`config.mk`:
```
export PLATFORM = asap7
export DESIGN_NAME = pc_sequencer
export DESIGN_NICKNAME = d
export VERILOG_FILES = /design/src/rtl/pc_sequencer.sv
export SDC_FILE = /design/constraint.sdc
export NUM_CORES = 1
export LEC_CHECK = 0
export BUFFER_PORTS_ARGS = -buffer_cell BUFx4_ASAP7_75t_R
export CORE_MARGIN = 0.75
export CORE_UTILIZATION = 56
export CORNER = BC
export DETAILED_ROUTE_END_ITERATION = 10
export HOLD_SLACK_MARGIN = 15.0
export PLACE_DENSITY = 0.8
export SYNTH_ARGS = -nofsm -noshare
export SYNTH_HDL_FRONTEND = slang
export SYNTH_SLANG_ARGS = --single-unit
```
`constraint.sdc`:
```
# times in ps, capacitances in fF
create_clock -name CLK -period 340 [get_ports CLK]
set_input_delay 51 -clock CLK [delete_from_list [all_inputs] [get_ports CLK]]
set_output_delay 51 -clock CLK [all_outputs]
set_load 0.5 [all_outputs]
```
`src/rtl/pc_sequencer.sv`:
```
// pc_sequencer: registered program counter with next-PC selection
// (sequential / CBZ / B / BL / RET) and a circular return-address stack.
module pc_sequencer #(
  parameter int                ADDR_W    = 64,
  parameter int                RAS_DEPTH = 4,
  parameter logic [ADDR_W-1:0] RESET_PC  = '0,
  parameter int                IMM_SHIFT = 2
) (
  input  logic                           CLK,
  input  logic                           Reset_L,
  input  logic                           Stall,
  input  logic                           Branch,
  input  logic                           ALUZero,
  input  logic                           Uncondbranch,
  input  logic                           Link,
  input  logic                           Ret,
  input  logic [ADDR_W-1:0]              SignExtImm64,
  output logic [ADDR_W-1:0]              CurrentPC,
  output logic [ADDR_W-1:0]              NextPC,
  output logic [$clog2(RAS_DEPTH+1)-1:0] RasCount,
  output logic                           RasOverflow,
  output logic                           RasUnderflow
);
  localparam int CW = $clog2(RAS_DEPTH + 1);
  localparam int PW = $clog2(RAS_DEPTH);
  localparam logic [ADDR_W-1:0] STEP = ADDR_W'(1) << IMM_SHIFT;

  logic [ADDR_W-1:0] r_pc;
  logic [ADDR_W-1:0] r_ras [RAS_DEPTH];
  logic [PW-1:0]     r_top;
  logic [CW-1:0]     r_cnt;
  logic              r_ovf, r_unf;

  logic [ADDR_W-1:0] w_seq, w_tgt, w_next;
  logic [PW-1:0]     w_top_inc, w_top_dec;
  logic              w_push, w_pop, w_full, w_empty;

  // Next-PC selection; Ret outranks B/BL, which outranks a taken CBZ.
  always_comb begin
    w_seq     = r_pc + STEP;
    w_tgt     = r_pc + (SignExtImm64 << IMM_SHIFT);
    w_empty   = (r_cnt == '0);
    w_full    = (r_cnt == CW'(RAS_DEPTH));
    w_push    = Uncondbranch & Link & ~Ret;
    w_pop     = Ret & ~w_empty;
    w_top_inc = r_top + PW'(1);
    w_top_dec = r_top - PW'(1);
    w_next    = w_seq;
    if (Ret) begin
      if (!w_empty) w_next = r_ras[r_top];
    end else if (Uncondbranch) begin
      w_next = w_tgt;
    end else if (Branch && ALUZero) begin
      w_next = w_tgt;
    end
  end

  // PC, stack pointer, occupancy and sticky flags; everything freezes on Stall.
  always_ff @(posedge CLK or negedge Reset_L) begin
    if (!Reset_L) begin
      r_pc  <= RESET_PC;
      r_top <= '0;
      r_cnt <= '0;
      r_ovf <= 1'b0;
      r_unf <= 1'b0;
    end else if (!Stall) begin
      r_pc <= w_next;
      if (w_push) begin
        r_top <= w_top_inc;
        if (w_full) r_ovf <= 1'b1;
        else        r_cnt <= r_cnt + CW'(1);
      end else if (w_pop) begin
        r_top <= w_top_dec;
        r_cnt <= r_cnt - CW'(1);
      end else if (Ret) begin
        r_unf <= 1'b1;
      end
    end
  end

  // Stack storage needs no reset: occupancy alone decides which entries are live.
  always_ff @(posedge CLK) begin
    if (!Stall && w_push) r_ras[w_top_inc] <= w_seq;
  end

  assign CurrentPC    = r_pc;
  assign NextPC       = w_next;
  assign RasCount     = r_cnt;
  assign RasOverflow  = r_ovf;
  assign RasUnderflow = r_unf;
endmodule

```
==> results.toml <==
[clocking]
root_buffer = "BUFx8"
path_clk_slew_ps = 16
tritoncts = "built"
cts_max_level = 1
cts_buffers = 18
cts_sinks = 327
insertion_delay_ps = 70
cts_max_path_buffers = 3

[die]
die_h_um = 26.2
die_area_um2 = 686
fp-row-count = 91
core_area_um2 = 606
ios = 205
start_util_pct = 56.3
die_w_um = 26.2

[critical_path]
cp.buffers_inverters = 3
critPathSlowestCell = "DFFASRHQNx1"
reg2reg_from = "CurrentPC[2]"
critPathTopFamily = "compound AO/OA/AOI/OAI gates"
slowest_delay_ps = 58
crit_path_cell_trace = "INVx6, AND2x4, FAx1, INVx1, OA211x2, OA31x2, OR2x6, AO32x1, AO221x2, AO221x1, XOR2x2, AND2x4, OA22x2, BUFx6f"
cp_common_cell = "AND2x4"
r2r_cells = 13
cp-start-kind = "register"
crit_arrival_ps = 415
crit_path_start = "CurrentPC[2]"
worstReg2RegEnd = "CurrentPC[62]"
r2r_slack_ps = -21
crit_fanout = 4
criticalPathCategory = "reg -> out"
path_depth = 14
worstPathRequired_ps = 289
endpoint = "NextPC[62]"
crit_path_end_kind = "primary output"

[synth]
syn_inst = 2815
synth-xor-area-share_pct = 7.24
synth_compound_area_share_pct = 30.0
synthAdderAreaFrac_pct = 0.944
async_flop_share_pct = 21.7
ys_types = 47
synth_ff_type = "DFFHQNx1"
ys_seq_elements = 327
synth_area_um2 = 341
synth_warnings = 1
yosysSeqAreaShare_pct = 29.8
synth.avg_cell_area_um2 = 0.121
synth_comb_area_leader = "compound AO/OA/AOI/OAI gates"
synthSimpleGateAreaFrac_pct = 25.6

[timing]
max_slew_margin_pct = 58.3
tightest_slew_ps = 134
final_hold_viol_count = 0
rsz0062_at_grt = "yes"
report.final.slew_viol_count = 0
max_freq_ghz = 2.15
setup_violations = 91
clock_skew_ps = 8.83
min_period_ps = 466
finalCritPeriodShare_pct = 137
tns_ps = -5978
setup_slack_ps = -126

[worst_hold_path]
hp-class = "in -> async"

[status]
violations = "negative setup slack"
outcome = "finished, violations left"

[global_route]
grt-ovfl-total = 0
grt_usage_pct = 17.0
grt_pass1_vias = 27100
grt_pass1_wl_um = 14700
grt_max_degree = 59

[detailed_routing]
wl_per_cell_um = 2.72
via_per_inst = 8.20
route.m3.wl_um = 5390
drt_iter0_drc = 720
drtAntennaViolNets = 0
m2_length_um = 2910
first_pass_iters = 4
routed_wl_um = 9940
wl_m4_um = 1280
drc = 0
vias = 30000

[place]
hpwl_um = 7550
place_ws_ps = -64.1
routabilityCongestion = 0.667
port_buffers = 202

[pwr]
power_switching_share_pct = 37.2
peakVddDrop_mv = 9.94
power.density_mw_per_mm2 = 33000
combPwrFrac_pct = 68.1
p_int_uw = 8630
p_leak_uw = 0.282
p_seq_share_pct = 23.7
power.share.clock_pct = 8.2
power.switching_uw = 5120

[layout]
antennaDiodeCount = 0
area_growth_pct = 22.1
nets = 3531
final_util_pct = 68.7
final_cell_mix = "471 x BUFx3, 394 x AO21x1, 285 x AND2x2"
layout_commonest_cell = "BUFx3"
drive_gt1_share_pct = 49.3
fillerInstances = 2856

[flow_run]
max_cap_violations = 0
-- repair_timing --
item | CTS | global route
hold buffers | 2 | 0
setup endpoints to repair | 78 | 94
resized for setup | 113 | 33
endpoints found under the hold margin | 29 | 0
setup buffers | 50 | 29
pin swaps | 141 | 89
-- cells in the mapped netlist (all sizes together) (28+ instances only) --
library cell / count / share of area (%)
XNOR2: 126 / 5.9
AO21: 410 / 11
AND4: 34 / 1.0
NOR2: 144 / 3.7
NAND2: 216 / 5.5
DFFASRHQN: 71 / 7.9
INV: 222 / 2.8
OA21: 155 / 4.6
DFFHQN: 256 / 22
AOI21: 32 / 1.1
BUF: 167 / 3.6
OR3: 92 / 2.4
OAI21: 34 / 1.2
AND3: 58 / 1.5
AO221: 40 / 1.7
AND2: 288 / 7.4
OR2: 85 / 2.2
XOR2: 28 / 1.3
OA211: 173 / 5.9
-- area by class of cell --
cell class | count | area (um2) | share of cell area (%)
sequential | 327 | 102 | 24.4
multi-input combinational | 2098 | 219 | 52.5
inverter | 222 | 9.87 | 2.37
tie | 71 | 3.11 | 0.745
tap | 182 | 5.31 | 1.27
timing repair buffer | 720 | 69.9 | 16.8
clock buffer | 24 | 6.65 | 1.60
clock inverter | 8 | 1.43 | 0.343
-- kinds of logic (layout without fill, tap and decap cells) --
| family | count (synthesis) | count (layout) |
|---|---|---|
| AO/OA/AOI/OAI | 952 | 952 |
| XOR/XNOR | 154 | 154 |
| adder cells (fa/ha/maj) | 24 | 24 |
| buffers and inverters | 389 | 974 |
| flip-flops | 327 | 327 |
| other | 1 | 71 |
| AND/OR/NAND/NOR | 968 | 968 |
-- power groups by stage --
stage	Sequential, uW	Combinational (uW)	Clock [uW]
after floorplan	3240	6190	0
after global placement	3280	8780	0
after detailed placement	3300	8870	0
after CTS	3250	9180	1120
after global routing	3290	9620	1160
final	3260	9360	1130
-- worst register-to-register path: stages (launching register included) --
cell         delay (ps)
DFFASRHQNx1          58
INVx6                 8
AND2x4               15
FAx1                 21
INVx1                13
OA211x2              30
OA31x2               21
OR2x6                20
AO32x1               28
AO221x2              34
AO221x1              27
XOR2x2               26
AND2x4               15
OA222x2              26
-- state kept, by name (all words and copies together) (netlist names) --
| signal | flops |
|---|---|
| r_ras | 256 |
| RasOverflow | 1 |
| RasUnderflow | 1 |
| r_top | 2 |
| CurrentPC | 64 |
| RasCount | 3 |
-- stage by stage --
stage | power [uW] | hold WS, ps | std cells | cell area (um2)
3_5_place_dp | 12200 | 44.4 | 3552 | 399
4_1_cts | 13600 | 20.1 | 3633 | 414
3_3_place_gp | 12100 | 43.9 | 3552 | 399
5_1_grt | 14100 | 18.6 | 3652 | 417
2_1_floorplan | 9420 | 34.1 | 2885 | 345
6_report | 13700 | 19.9 | 3652 | 417
-- worst min path at each step --
| stage | startpoint | end |
|---|---|---|
| finish | Reset_L | CurrentPC[29] |
| global route | Reset_L | CurrentPC[29] |
| CTS | Reset_L | CurrentPC[37] |
| detailed placement | r_ras[2][9] | r_ras[2][9] |
| global placement | r_ras[2][59] | r_ras[2][59] |
| floorplan | Reset_L | CurrentPC[0] |
-- per-layer routing --
metal,vias up,share of wire [%],track usage (%)
M5,0,3.5,3.58
M2,16200,29,35.1
M6,0,0,0
M7,-,0,0
M3,2498,54,39.6
M4,280,13,3.26
M1,11000,-,-
No activity file was read; power rests on OpenSTA's default activity.
